## config.mk

```make
export PLATFORM = ihp-sg13g2
export DESIGN_NAME = msrh_snoop_requester
export DESIGN_NICKNAME = d
export VERILOG_FILES = /design/src/rtl/msrh_lsu_pkg.sv /design/src/rtl/msrh_snoop_byte_merge.sv /design/src/rtl/msrh_snoop_requester.sv
export SDC_FILE = /design/constraint.sdc
export NUM_CORES = 1
export LEC_CHECK = 0
export ABC_AREA = 1
export BUFFER_PORTS_ARGS = -buffer_cell sg13g2_buf_2
export CAP_MARGIN = 20
export CORE_AREA = 18 18 340 343
export CTS_CLUSTER_DIAMETER = 120
export DETAILED_ROUTE_END_ITERATION = 8
export DIE_AREA = 0 0 358 361
export PLACE_DENSITY = 0.67
export SYNTH_ARGS = -nofsm -noshare
export SYNTH_HDL_FRONTEND = slang
export SYNTH_SLANG_ARGS = --single-unit
```

## constraint.sdc

```tcl
create_clock -name i_clk -period 2.62 [get_ports i_clk]
set_clock_uncertainty 0.05 [all_clocks]
set_input_delay 0.262 -clock i_clk [delete_from_list [all_inputs] [get_ports i_clk]]
set_output_delay 0.262 -clock i_clk [all_outputs]
set_load 0.02 [all_outputs]
```

## src/rtl/msrh_lsu_pkg.sv

```systemverilog
// msrh_lsu_pkg: shared LSU types for the snoop requester.
// FSM state, upstream response status and L1D lookup status.
package msrh_lsu_pkg;

  typedef enum logic [2:0] {
    SNOOP_IDLE,
    SNOOP_ISSUE,
    SNOOP_WAIT_S1,
    SNOOP_BACKOFF,
    SNOOP_RESP
  } snoop_fsm_t;

  typedef enum logic [1:0] {
    SNOOP_RESP_OK    = 2'd0,
    SNOOP_RESP_ABORT = 2'd1
  } snoop_resp_status_t;

  typedef enum logic [1:0] {
    LSU_STATUS_NONE     = 2'd0,
    LSU_STATUS_HIT      = 2'd1,
    LSU_STATUS_MISS     = 2'd2,
    LSU_STATUS_CONFLICT = 2'd3
  } lsu_status_t;

endpackage

```

## src/rtl/msrh_snoop_byte_merge.sv

```systemverilog
// msrh_snoop_byte_merge: per-byte merge of L1D line and STQ bytes.
// STQ bytes win; L1D bytes only contribute when l1d_en (HIT).
module msrh_snoop_byte_merge #(
  parameter int DATA_W = 256,
  parameter int BE_W   = DATA_W / 8
) (
  input  logic              l1d_en,
  input  logic [DATA_W-1:0] l1d_data,
  input  logic [BE_W-1:0]   l1d_be,
  input  logic [DATA_W-1:0] stq_data,
  input  logic [BE_W-1:0]   stq_be,
  output logic [DATA_W-1:0] data,
  output logic [BE_W-1:0]   be
);

  for (genvar i = 0; i < BE_W; i++) begin : g_byte
    assign data[i*8 +: 8] =
      stq_be[i] ? stq_data[i*8 +: 8] :
      l1d_en    ? l1d_data[i*8 +: 8] :
                  8'h00;
  end

  assign be = stq_be | (l1d_en ? l1d_be : '0);

endmodule

```

## src/rtl/msrh_snoop_requester.sv

```systemverilog
// msrh_snoop_requester: probes L1D and STQ for one snoop at a time.
// Optional perf counters: define MSRH_SNOOP_REQUESTER_PERF_EN.
module msrh_snoop_requester
  import msrh_lsu_pkg::*;
#(
  parameter int PADDR_W       = 56,
  parameter int DCACHE_DATA_W = 256,
  parameter int TAG_W         = 4,
  parameter int RETRY_WAIT    = 3,
  parameter int MAX_RETRY     = 15
) (
  input  logic                       i_clk,
  input  logic                       i_reset,
  input  logic                       i_snoop_req_valid,
  output logic                       o_snoop_req_ready,
  input  logic [PADDR_W-1:0]         i_snoop_req_paddr,
  input  logic [TAG_W-1:0]           i_snoop_req_tag,
  output logic                       o_l1d_req_s0_valid,
  output logic [PADDR_W-1:0]         o_l1d_req_s0_paddr,
  input  logic                       i_l1d_resp_s1_valid,
  input  logic [1:0]                 i_l1d_resp_s1_status,
  input  logic [DCACHE_DATA_W-1:0]   i_l1d_resp_s1_data,
  input  logic [DCACHE_DATA_W/8-1:0] i_l1d_resp_s1_be,
  output logic                       o_stq_req_s0_valid,
  output logic [PADDR_W-1:0]         o_stq_req_s0_paddr,
  input  logic                       i_stq_resp_s1_valid,
  input  logic [DCACHE_DATA_W-1:0]   i_stq_resp_s1_data,
  input  logic [DCACHE_DATA_W/8-1:0] i_stq_resp_s1_be,
  output logic                       o_snoop_resp_valid,
  input  logic                       i_snoop_resp_ready,
  output logic [1:0]                 o_snoop_resp_status,
  output logic [TAG_W-1:0]           o_snoop_resp_tag,
  output logic [DCACHE_DATA_W-1:0]   o_snoop_resp_data,
  output logic [DCACHE_DATA_W/8-1:0] o_snoop_resp_be
`ifdef MSRH_SNOOP_REQUESTER_PERF_EN
  ,
  output logic [31:0]                o_perf_snoop_cnt,
  output logic [31:0]                o_perf_hit_cnt,
  output logic [31:0]                o_perf_conflict_cnt
`endif
);

  localparam int BE_W   = DCACHE_DATA_W / 8;
  localparam int RCNT_W =
    (MAX_RETRY > 0) ? $clog2(MAX_RETRY + 1) : 1;
  localparam int WCNT_W =
    (RETRY_WAIT > 1) ? $clog2(RETRY_WAIT) : 1;
  localparam logic [RCNT_W-1:0] RCNT_MAX =
    RCNT_W'(MAX_RETRY);
  localparam logic [WCNT_W-1:0] WCNT_INIT =
    WCNT_W'(RETRY_WAIT - 1);

  snoop_fsm_t          state;
  logic [PADDR_W-1:0]  paddr_q;
  logic [RCNT_W-1:0]   retry_q;
  logic [WCNT_W-1:0]   wait_q;
  logic                s0_valid_q;

  logic                s1_both;
  lsu_status_t         s1_st;
  logic                s1_hit;
  logic                s1_conflict;
  logic                retry_done;
  logic [DCACHE_DATA_W-1:0] m_data;
  logic [BE_W-1:0]     m_be;

  assign s1_both     = i_l1d_resp_s1_valid
                     & i_stq_resp_s1_valid;
  assign s1_st       = s1_both
                     ? lsu_status_t'(i_l1d_resp_s1_status)
                     : LSU_STATUS_CONFLICT;
  assign s1_hit      = (s1_st == LSU_STATUS_HIT);
  assign s1_conflict = (s1_st == LSU_STATUS_CONFLICT);
  assign retry_done  = (retry_q == RCNT_MAX);

  msrh_snoop_byte_merge #(
    .DATA_W (DCACHE_DATA_W)
  ) u_merge (
    .l1d_en   (s1_hit),
    .l1d_data (i_l1d_resp_s1_data),
    .l1d_be   (i_l1d_resp_s1_be),
    .stq_data (i_stq_resp_s1_data),
    .stq_be   (i_stq_resp_s1_be),
    .data     (m_data),
    .be       (m_be)
  );

  assign o_l1d_req_s0_valid = s0_valid_q;
  assign o_stq_req_s0_valid = s0_valid_q;
  assign o_l1d_req_s0_paddr = paddr_q;
  assign o_stq_req_s0_paddr = paddr_q;

  // Snoop FSM with registered handshake, probe and response outputs.
  always_ff @(posedge i_clk) begin
    if (i_reset) begin
      state               <= SNOOP_IDLE;
      o_snoop_req_ready   <= 1'b1;
      s0_valid_q          <= 1'b0;
      paddr_q             <= '0;
      retry_q             <= '0;
      wait_q              <= '0;
      o_snoop_resp_valid  <= 1'b0;
      o_snoop_resp_status <= SNOOP_RESP_OK;
      o_snoop_resp_tag    <= '0;
      o_snoop_resp_data   <= '0;
      o_snoop_resp_be     <= '0;
    end else begin
      unique case (state)
        SNOOP_IDLE: begin
          if (i_snoop_req_valid && o_snoop_req_ready) begin
            paddr_q           <= i_snoop_req_paddr;
            o_snoop_resp_tag  <= i_snoop_req_tag;
            retry_q           <= '0;
            o_snoop_req_ready <= 1'b0;
            s0_valid_q        <= 1'b1;
            state             <= SNOOP_ISSUE;
          end
        end
        SNOOP_ISSUE: begin
          s0_valid_q <= 1'b0;
          state      <= SNOOP_WAIT_S1;
        end
        SNOOP_WAIT_S1: begin
          if (!s1_conflict) begin
            o_snoop_resp_data   <= m_data;
            o_snoop_resp_be     <= m_be;
            o_snoop_resp_status <= SNOOP_RESP_OK;
            o_snoop_resp_valid  <= 1'b1;
            state               <= SNOOP_RESP;
          end else if (retry_done) begin
            o_snoop_resp_data   <= '0;
            o_snoop_resp_be     <= '0;
            o_snoop_resp_status <= SNOOP_RESP_ABORT;
            o_snoop_resp_valid  <= 1'b1;
            state               <= SNOOP_RESP;
          end else begin
            retry_q <= retry_q + RCNT_W'(1);
            wait_q  <= WCNT_INIT;
            state   <= SNOOP_BACKOFF;
          end
        end
        SNOOP_BACKOFF: begin
          if (wait_q == '0) begin
            s0_valid_q <= 1'b1;
            state      <= SNOOP_ISSUE;
          end else begin
            wait_q <= wait_q - WCNT_W'(1);
          end
        end
        SNOOP_RESP: begin
          if (i_snoop_resp_ready) begin
            o_snoop_resp_valid <= 1'b0;
            o_snoop_req_ready  <= 1'b1;
            state              <= SNOOP_IDLE;
          end
        end
        default: state <= SNOOP_IDLE;
      endcase
    end
  end

`ifdef MSRH_SNOOP_REQUESTER_PERF_EN
  logic in_s1;
  logic ev_resp;
  logic ev_hit;
  logic ev_cf;

  assign in_s1   = (state == SNOOP_WAIT_S1);
  assign ev_resp = in_s1 & (~s1_conflict | retry_done);
  assign ev_hit  = in_s1 & s1_hit;
  assign ev_cf   = in_s1 & s1_conflict;

  // Saturating event counters sampled on the s1 outcome.
  always_ff @(posedge i_clk) begin
    if (i_reset) begin
      o_perf_snoop_cnt    <= '0;
      o_perf_hit_cnt      <= '0;
      o_perf_conflict_cnt <= '0;
    end else begin
      if (ev_resp && (o_perf_snoop_cnt != '1))
        o_perf_snoop_cnt <= o_perf_snoop_cnt + 32'd1;
      if (ev_hit && (o_perf_hit_cnt != '1))
        o_perf_hit_cnt <= o_perf_hit_cnt + 32'd1;
      if (ev_cf && (o_perf_conflict_cnt != '1))
        o_perf_conflict_cnt <= o_perf_conflict_cnt + 32'd1;
    end
  end
`endif

endmodule
```

==> flow_summary_export.csv, run 1 <==
group,metric,value,unit
status,status,"finished, final reports clean",
die,die_w,358,um
detailed_routing,viasPerCell,5.26,
timing,worst_slack,0.917,ns
timing,finalCritPeriodShare,65.0,%
global_route,grt_max_degree,9,
global_route,grt_overflow_total,0,
flow_run,cap_violations,0,
yosys,synth_ff_type,"dfrbpq_1",
final_layout,final_common_cell,"buf_2",
final_layout,nNetsFinal,4713,
yosys,synth_seq_area_share,43.5,%
global_route,antenna_found_initial,0,
timing,fin_tns_setup,0,ns
global_route,grt_pass1_vias,22647,
detailed_routing,wl_metal2,61.5,mm
die,fp.dieArea,129000,um^2
yosys,avgSynthCellArea,15.8,um^2
detailed_routing,drcViolationCount,0,
final_layout,multiInputGateArea,17400,um^2
yosys,postSynthCellCount,2572,
detailed_routing,drtAntennaViolNets,0,
timing,hold_slack,0.128,ns
timing,setup_viol,0,
die,rows,85,
worst_setup_path,worstSetupPathType,"register to register",
final_layout,fin_area,53900,um^2
clocking,postCtsSetupBuffers,0,
worst_setup_path,crit_path_end_kind,"register",
placement,hpwl,120,mm
pwr,leakage,3390,nW
detailed_routing,routed.top_layer,"Metal5",
detailed_routing,wirelength,138,mm
global_route,grt_use_total,13.2,%
timing,fin_crit,1.70,ns
pwr,ir_drop,8440,uV
yosys,ys_types,26,
worst_setup_path,r2r-start,"state[1]$_SDFFE_PP0P_",
yosys,netlist_area,40700,um^2
worst_setup_path,endpoint,"o_snoop_resp_data[246]$_SDFFE_PP0P_",
worst_setup_path,cp_max_fo,8,
min_path,hold_path.class,"primary input to register",
final_layout,mostFrequentLayoutCells,"buf_2 (1075), a21oi_1 (457), a21oi_2 (412), dfrbpq_1 (361), tiehi (361)",
clocking,cts_buffers,55,
final_layout,syn_to_final_growth,32.6,%
detailed_routing,dr_total_vias,21430,
final_layout,drive_gt1_share,43.5,%
timing,rsz0062_at_grt,"false",
placement,pre_cts_slack,0.650,ns
final_layout,nFillCells,6098,
final_layout,regArea,17700,um^2
yosys,synth-seq-cells,361,
worst_setup_path,path_cells,"inv_8 > nor3_2 > nand3_1 > buf_2 > buf_1 > buf_1 > a21oi_2 > nand2b_2 > a21oi_2",
worst_setup_path,rr_worst_depth,9,
placement,gp_congestion,0.677,
yosys,yosysWarnings,1,
final_layout,diodes,0,
clocking,cts_buffer_depth,3,
clocking,htreeDepth,3,
die,n_tap_cell,0,
worst_setup_path,max_stage_delay,0.27,ns
detailed_routing,first_pass_iters,5,
worst_setup_path,cp_data_required_time,2.73,ns
worst_setup_path,startpoint,"state[1]$_SDFFE_PP0P_",
global_route,grt_pass1_wl,187,mm
timing,clock.fmax,0.587,GHz
placement,portBuffers,1052,
die,ioPinCount,1054,
die,core_area,103000,um^2
worst_setup_path,arrival,1.81,ns
timing,drv_fanout,0,
clocking,cts.hold.buffers_added,0,
yosys,synth_area_leaders,"dfrbpq_1 (43%), a21oi_2 (15%), a21oi_1 (10%)",
clocking,ctsResizeCount,0,
timing,drv_slew,0,
timing,slew_headroom,86.9,%
timing,hold_viol_final,0,
placement,post_dp_cell_area,51300,um^2
die,die_y,361,um
worst_setup_path,worstReg2RegEnd,"o_snoop_resp_data[246]$_SDFFE_PP0P_",
detailed_routing,metal3WireLength,72.6,mm
clocking,clk_latency,0.29,ns
die,start_util,39.4,%
detailed_routing,wl_per_cell,33.8,um
min_path,min_from,"i_snoop_req_paddr[26]",
yosys,synth_top_area_cell,"dfrbpq_1",
yosys,synth_top_area_share,43.5,%
detailed_routing,metal4WireLength,3.36,mm
worst_setup_path,start_kind,"register",
clocking,cts_tree,"done",
clocking,path_clk_slew,0.02,ns
worst_setup_path,slowest_stage,"dfrbpq_1",
clocking,ctsRootBufferMaster,"buf_16",
timing,tightest_slew,0.329,ns
pwr,p_per_area,298,nW/um^2
detailed_routing,drt_iter0_markers,1000,
clocking,clock-sinks,361,
worst_setup_path,reg2reg_setup_slack,0.92,ns
power by group:
| part | internal [mW] | total, mW | switching [mW] |
|---|---|---|---|
| clock network | 3.19 | 4.93 | 1.74 |
| logic | 1.10 | 2.85 | 1.75 |
| registers | 8.06 | 8.28 | 0.217 |
area by class of cell:
type | instances | area share [%]
Inverter | 326 | 3.32
Clock inverter | 2 | 0.0269
Timing Repair Buffer | 1356 | 22.0
Sequential cell | 361 | 32.8
Tie cell | 362 | 4.87
Clock buffer | 58 | 4.84
Multi-Input combinational cell | 1607 | 32.2
metrics by stage:
step	util [%]	cells	total power, mW
4_1_cts	52.2	4072	16.1
3_3_place_gp	49.7	4012	11.1
2_1_floorplan	-	2932	10.1
3_5_place_dp	49.7	4012	11.1
6_report	52.2	4072	16.1
5_1_grt	52.2	4072	16.5
cell usage after synthesis, types with 4 or more instances:
| cell type | n |
|---|---|
| nor2_1 | 6 |
| buf_8 | 28 |
| a21oi_2 | 412 |
| nand2_2 | 4 |
| inv_1 | 324 |
| buf_1 | 131 |
| buf_4 | 42 |
| a21oi_1 | 457 |
| nand2_1 | 336 |
| o21ai_1 | 63 |
| buf_2 | 50 |
| buf_16 | 25 |
| nand3_1 | 22 |
| nand2b_2 | 210 |
| nor3_1 | 6 |
| dfrbpq_1 | 361 |
| nand2b_1 | 86 |
cell families after synthesis:
| group | after synthesis | synth area share [%] |
|---|---|---|
| buffers and inverters | 602 | 13.8 |
| AND/OR/NAND/NOR | 675 | 16.4 |
| flip-flops | 361 | 43.5 |
| AO/OA/AOI/OAI | 932 | 26.3 |
| other | 2 | 0.0357 |
metal layers:
metal,global-route usage (%),vias up
Metal4,0.316,20
Metal2,27.7,9850
Metal1,-,11145
Metal5,0,-
Metal3,24.9,415
worst min-delay path by stage:
stage / slack [ns] / cells past startpoint / to
after global routing: 0.07 / 3 / o_l1d_req_s0_paddr[16]$_SDFFE_PP0P_
after floorplan: 0.22 / 2 / retry_q[2]$_SDFFE_PP0P_
after global placement: 0.23 / 2 / o_snoop_resp_tag[0]$_SDFFE_PP0P_
after CTS: 0.07 / 3 / o_l1d_req_s0_paddr[10]$_SDFFE_PP0P_
after detailed placement: 0.23 / 2 / o_snoop_resp_tag[3]$_SDFFE_PP0P_
final: 0.13 / 3 / o_l1d_req_s0_paddr[26]$_SDFFE_PP0P_
worst max-delay path, delay by kind of cell, from the launching register on:
| kind | cells | cell delay, ns |
|---|---|---|
| flops | 1 | 0.27 |
| compound gates | 2 | 0.17 |
| simple gates | 3 | 0.44 |
| buf+inv | 4 | 0.64 |
state kept, by name, indices dropped and copies added, names as in the netlist:
register             flops
o_snoop_req_ready        1
o_l1d_req_s0_valid       1
o_snoop_resp_data      256
o_snoop_resp_tag         4
o_l1d_req_s0_paddr      56
wait_q                   2
state                    3
o_snoop_resp_be         32
retry_q                  4
o_snoop_resp_valid       1
o_snoop_resp_status      1
No activity file was read; power rests on OpenSTA's default activity.
==> run 2: changes to the inputs <==
- CORE_AREA: 18 18 340 343 -> 18 18 344 347
- DIE_AREA: 0 0 358 361 -> 0 0 362 365
- PLACE_DENSITY: 0.67 -> 0.68
- clock period: 2.62 -> 1.48 ns (I/O delays scaled with it)
==> run 2 against run 1 <==
  * Critical path depth rose by 3
  * Routed wire length is 3.0% higher
  * Count of clock-buffer cells in the layout rose by 1
  * Sequential cell count stayed put
  * Critical endpoint is now o_snoop_resp_data[239]$_SDFFE_PP0P_
  * Global-route usage increased by 0.19 points
  * Largest cell class unchanged
==> flow_summary_export.csv, run 2 (synthesis gave the netlist of run 1 again) <==
group,metric,value,unit
final_layout,mostFrequentLayoutCells,"buf_2 (1119), a21oi_1 (455), a21oi_2 (414), tiehi (361), dfrbpq_1 (359)",
die,core_area,106000,um^2
timing,tightest_slew,0.288,ns
pwr,ir_drop,12400,uV
timing,hold_viol_final,0,
detailed_routing,metal4WireLength,4.76,mm
placement,dp_cells,4051,
clocking,path_clk_slew,0.03,ns
worst_setup_path,r2r-start,"state[1]$_SDFFE_PP0P_",
global_route,grt_max_degree,9,
final_layout,final_common_cell,"buf_2",
timing,hold_slack,0.0662,ns
die,fp.dieArea,132000,um^2
detailed_routing,drcViolationCount,0,
final_layout,regArea,17700,um^2
global_route,antenna_found_initial,0,
global_route,grt_pass1_vias,23202,
worst_setup_path,worstSetupPathType,"primary input to register",
worst_setup_path,rr_worst_depth,11,
timing,clock.fmax,0.719,GHz
timing,fin_crit,1.39,ns
pwr,power.share.sequential,50.2,%
worst_setup_path,worstReg2RegEnd,"o_snoop_resp_data[7]$_SDFFE_PP0P_",
pwr,pwr-share-clk,30.7,%
detailed_routing,dr_total_vias,22418,
detailed_routing,drtAntennaViolNets,0,
placement,portBuffers,1052,
detailed_routing,metal3WireLength,74.1,mm
global_route,grt_overflow_total,0,
detailed_routing,drt_iter0_markers,1226,
min_path,min_to,"o_l1d_req_s0_paddr[1]$_SDFFE_PP0P_",
die,n_tap_cell,0,
worst_setup_path,crit_path_end_kind,"register",
clocking,clock-sinks,361,
worst_setup_path,cp_data_required_time,1.59,ns
final_layout,syn_to_final_growth,38.1,%
placement,hpwl,121,mm
final_layout,diodes,0,
final_layout,fin_cells,4176,
pwr,leakage,3490,nW
die,ioPinCount,1054,
pwr,combPwrFrac,19.0,%
timing,finalCritPeriodShare,93.9,%
clocking,cts_buffers,56,
detailed_routing,routed.top_layer,"Metal5",
final_layout,largest_reg_flops,256,
flow_run,cap_violations,0,
clocking,htreeDepth,3,
min_path,hold_path.class,"primary input to register",
die,die_w,362,um
worst_setup_path,cp_top_family,"buffers and inverters",
pwr,internal-power,22.3,mW
detailed_routing,wl_per_cell,34.0,um
worst_setup_path,path_cells,"buf_2 > nand2_1 > nor3_1 > buf_2 > buf_8 > buf_8 > buf_1 > buf_2 > buf_1 > a21oi_1 > nand2b_2 > a21oi_2",
timing,setup_viol,0,
timing,drv_slew,0,
pwr,p_per_area,520,nW/um^2
status,status,"finished, final reports clean",
worst_setup_path,reg2reg_setup_slack,0.09,ns
final_layout,max_flop_register,"o_snoop_resp_data",
worst_setup_path,path_common_cell,"buf_2",
final_layout,drive_gt1_share,45.1,%
final_layout,nNetsFinal,4816,
clocking,cts_buffer_depth,3,
worst_setup_path,arrival,1.50,ns
clocking,cts_tree,"done",
min_path,hold_depth,3,
worst_setup_path,cp_num_cells,12,
final_layout,utilization,53.1,%
min_path,min_from,"i_snoop_req_paddr[1]",
worst_setup_path,cp_max_fo,8,
global_route,grt_use_total,13.4,%
die,rows,86,
detailed_routing,first_pass_iters,5,
clocking,ctsRootBufferMaster,"buf_16",
detailed_routing,viasPerCell,5.37,
pwr,switching_power,6.87,mW
pwr,sw_frac_of_total,23.5,%
worst_setup_path,path_buf_inv,7,
placement,gp_congestion,0.725,
clocking,clk_latency,0.29,ns
detailed_routing,wl_metal2,62.8,mm
die,start_util,38.4,%
global_route,grt_pass1_wl,193,mm
final_layout,multiInputGateArea,17400,um^2
worst_setup_path,slowest_stage,"buf_2",
die,die_y,365,um
worst_setup_path,start_kind,"primary input",
timing,drv_fanout,0,
detailed_routing,wirelength,142,mm
timing,slew_headroom,88.5,%
worst_setup_path,max_stage_delay,0.16,ns
final_layout,nFillCells,5984,
==> run 2: cell types whose count changed in the layout (fill, tap and decap cells not counted), moves of 5 or more <==
| cell | change |
|---|---|
| buf_1 | -59 |
| buf_16 | +5 |
| buf_2 | +44 |
| buf_4 | +31 |
| buf_8 | +25 |
| dlygate4sd3_1 | +57 |
==> run 2: through the flow <==
| stage | worst slack (ns) | instance area (um^2) | TNS, ns | total power [mW] |
|---|---|---|---|---|
| global placement | -0.0600 | 52300 | -1.39 | 19.9 |
| finish | 0.0897 | 56100 | 0 | 29.2 |
| global route | -0.000608 | 56100 | -0.00114 | 30.0 |
| floorplan | 0.278 | 43300 | 0 | 17.9 |
| detailed placement | -0.268 | 52300 | -6.81 | 20.0 |
| CTS | 0.00786 | 55900 | 0 | 29.0 |
==> run 2: repair_timing <==
item | in CTS | in global routing
resized for setup | 2 | 24
hold buffers | 56 | 1
setup buffers | 1 | 5
endpoints found under the setup margin | 148 | 161
endpoints found under the hold margin | 56 | 1
pin swaps | 1 | 0
==> run 2: layer usage <==
| layer | track usage [%] | vias to the layer above |
|---|---|---|
| Metal5 | 0.0436 | - |
| Metal4 | 0.651 | 29 |
| Metal3 | 25.1 | 592 |
| Metal2 | 28.0 | 10437 |
| Metal1 | - | 11360 |
==> run 2: worst max path at each step <==
stage | from | to | slack [ns]
final | i_stq_resp_s1_valid | o_snoop_resp_data[239]$_SDFFE_PP0P_ | 0.09
after global routing | state[2]$_SDFFE_PP0P_ | o_snoop_resp_data[125]$_SDFFE_PP0P_ | -0.0006
after CTS | state[1]$_SDFFE_PP0P_ | o_snoop_resp_data[62]$_SDFFE_PP0P_ | 0.008
after detailed placement | i_stq_resp_s1_valid | o_snoop_resp_data[239]$_SDFFE_PP0P_ | -0.27
after global placement | state[1]$_SDFFE_PP0P_ | o_snoop_resp_data[71]$_SDFFE_PP0P_ | -0.06
after floorplan | state[1]$_SDFFE_PP0P_ | o_snoop_resp_data[100]$_SDFFE_PP0P_ | 0.28
==> run 2: area by class of cell <==
type | instances | area share, %
repair buffers | 1458 | 24.8
clock buffers | 59 | 4.77
multi-input cells | 1607 | 31.0
flip-flops and latches | 361 | 31.5
clock inverters | 3 | 0.0323
tie cells | 362 | 4.68
inverters | 326 | 3.19
==> run 2: power by group through the flow <==
stage / sequential (mW) / combinational (mW) / clock [mW]
4_1_cts: 14.6 / 5.39 / 9.00
3_3_place_gp: 14.7 / 5.22 / 0
3_5_place_dp: 14.7 / 5.25 / 0
2_1_floorplan: 15.0 / 2.93 / 0
5_1_grt: 14.7 / 5.89 / 9.37
6_report: 14.7 / 5.56 / 8.97
==> run 2: worst register-to-register path: cells and delay by family, from the launching register on <==
family	cells	stage delay (ns)
buffers and inverters	6	0.59
and+or+nand+nor	3	0.25
AOI/OAI and AO/OA	2	0.15
DFF	1	0.21
==> run 3: changes to the inputs <==
- CTS_BUF_LIST: unset -> sg13g2_buf_8
==> run 3 against run 2 <==
  * Register-to-register slack about the same
  * Fmax decreased by 0.31%
  * Cell area up 2.1%
  * Via count rose by 3.1%
  * Largest power group unchanged
  * Sequential power hardly changed
  * Sequential cell count is the same
  * Setup slack got worse by 0.0043 ns
  * Routed wire length up 1.9%
==> flow_summary_export.csv, run 3 (synthesis gave the netlist of run 1 again) <==
group,metric,value,unit
clocking,cts_buffers,56,
detailed_routing,first_pass_iters,5,
timing,hold_slack,0.0449,ns
clocking,ctsRootBufferMaster,"buf_8",
clocking,cts_tree,"done",
pwr,pwr-share-clk,21.4,%
worst_setup_path,cp_data_required_time,1.63,ns
pwr,internal-power,19.6,mW
placement,gp_congestion,0.725,
worst_setup_path,reg2reg_setup_slack,0.10,ns
detailed_routing,wirelength,145,mm
worst_setup_path,arrival,1.54,ns
worst_setup_path,max_stage_delay,0.16,ns
detailed_routing,drtAntennaViolNets,0,
placement,hpwl,121,mm
timing,clock.fmax,0.717,GHz
pwr,switching_power,6.43,mW
worst_setup_path,start_kind,"primary input",
global_route,grtUsagemetal3,25.1,%
status,status,"finished, final reports clean",
die,die_w,362,um
timing,hold_viol_final,0,
die,ioPinCount,1054,
flow_run,cap_violations,0,
clocking,clock-sinks,361,
timing,tightest_slew,0.282,ns
pwr,ir_drop,12100,uV
global_route,grt_overflow_total,0,
placement,dp_cells,4051,
worst_setup_path,path_cells,"buf_2 > nand2_1 > nor3_1 > buf_1 > buf_8 > buf_8 > buf_1 > buf_2 > buf_1 > a21oi_1 > nand2b_2 > a21oi_2",
die,n_tap_cell,0,
final_layout,diodes,0,
placement,pre_cts_slack,-0.268,ns
detailed_routing,dr_total_vias,23103,
final_layout,nNetsFinal,4960,
timing,setup_viol,0,
global_route,grtUsagemetal4,0.922,%
timing,fin_tns_setup,0,ns
detailed_routing,drt_iter0_markers,1293,
detailed_routing,wl_per_cell,33.5,um
worst_setup_path,path_common_cell,"buf_1",
worst_setup_path,cp_max_fo,8,
timing,fin_crit,1.39,ns
final_layout,max_flop_register,"o_snoop_resp_data",
placement,portBuffers,1052,
final_layout,largest_reg_flops,256,
timing,drv_slew,0,
die,start_util,38.4,%
pwr,leakage,3450,nW
timing,drv_fanout,0,
timing,slew_headroom,88.8,%
clocking,clk_latency,0.32,ns
final_layout,syn_to_final_growth,41.0,%
pwr,finalPower,26.0,mW
global_route,antenna_found_initial,0,
global_route,grt_pass1_wl,196,mm
worst_setup_path,slowest_stage,"buf_1",
global_route,grt_use_total,13.6,%
pwr,power.share.sequential,56.3,%
pwr,sw_frac_of_total,24.7,%
die,die_y,365,um
clocking,path_clk_slew,0.03,ns
worst_setup_path,worstSetupPathType,"primary input to register",
min_path,hold_path.class,"primary input to register",
timing,rsz0062_at_grt,"true",
detailed_routing,viasPerCell,5.35,
die,fp.dieArea,132000,um^2
die,rows,86,
timing,worst_slack,0.0854,ns
detailed_routing,drcViolationCount,0,
timing,finalCritPeriodShare,94.2,%
final_layout,final_common_cell,"buf_2",
pwr,p_per_area,453,nW/um^2
global_route,gr-usage-metal2,28.3,%
pwr,combPwrFrac,22.3,%
worst_setup_path,crit_path_end_kind,"register",
final_layout,mostFrequentLayoutCells,"buf_2 (1115), a21oi_1 (450), a21oi_2 (419), tiehi (361), dfrbpq_1 (360)",
global_route,grt_pass1_vias,23622,
clocking,htreeDepth,3,
clocking,cts_buffer_depth,3,
final_layout,drive_gt1_share,43.8,%
die,core_area,106000,um^2
final_layout,fin_cells,4320,
global_route,grt-busiest-layer,"Metal2",
global_route,grt_max_degree,9,
==> run 3: cell count changes in the layout (fill, tap and decap cells not counted), sizes merged <==
cell,before,now
dlygate4sd3,57,203
inv,329,331
buf,1460,1456
==> run 3: stage by stage <==
stage / instance area [um^2] / util (%)
floorplan: 43300 / -
global placement: 52300 / 49.4
detailed placement: 52300 / 49.4
CTS: 56600 / 53.5
global route: 57300 / 54.2
finish: 57300 / 54.2
==> run 3: final timing paths <==
kind	start	to	cells past startpoint
worst min register to register	retry_q[2]$_SDFFE_PP0P_	retry_q[2]$_SDFFE_PP0P_	2
worst max-delay path	i_stq_resp_s1_valid	o_snoop_resp_data[239]$_SDFFE_PP0P_	12
worst max register to register	state[2]$_SDFFE_PP0P_	o_snoop_resp_tag[3]$_SDFFE_PP0P_	7
worst min-delay path	i_stq_resp_s1_data[53]	o_snoop_resp_data[53]$_SDFFE_PP0P_	5
==> run 3: power by group through the flow <==
stage	Combinational, mW	Clock, mW	Sequential [mW]
6_report	5.80	5.57	14.6
5_1_grt	6.16	5.97	14.7
4_1_cts	5.59	5.59	14.6
3_5_place_dp	5.25	0	14.7
3_3_place_gp	5.22	0	14.7
2_1_floorplan	2.93	0	15.0
==> run 3: cell type report <==
cell class / instances / area (um^2)
multi-input cells: 1607 / 17400
inverters: 326 / 1790
clock inverters: 5 / 47.2
repair buffers: 1602 / 16400
clock buffers: 57 / 1340
fillers: 5855 / 48400
flip-flops and latches: 361 / 17700
tie cells: 362 / 2630
==> run 3: metal layers <==
metal | routed length (um) | part of all wire [%] | vias to the layer above
Metal1 | - | - | 11647
Metal2 | 63200 | 44 | 10707
Metal3 | 74400 | 51 | 719
Metal4 | 6550 | 4.5 | 30
Metal5 | 467 | 0.32 | -
==> run 3: what timing repair did <==
item,4_1_cts,5_1_grt
hold buffers,174,29
gates resized for setup,4,45
endpoints found under the setup margin,175,189
hold endpoints to repair,169,29
pin swaps,1,1
setup buffers,1,3
==> run 3: worst max-delay path, delay by kind of cell <==
kind | cells | cell delay (ns)
AO/OA/AOI/OAI | 2 | 0.15
buffers and inverters | 7 | 0.85
AND/OR/NAND/NOR | 3 | 0.37
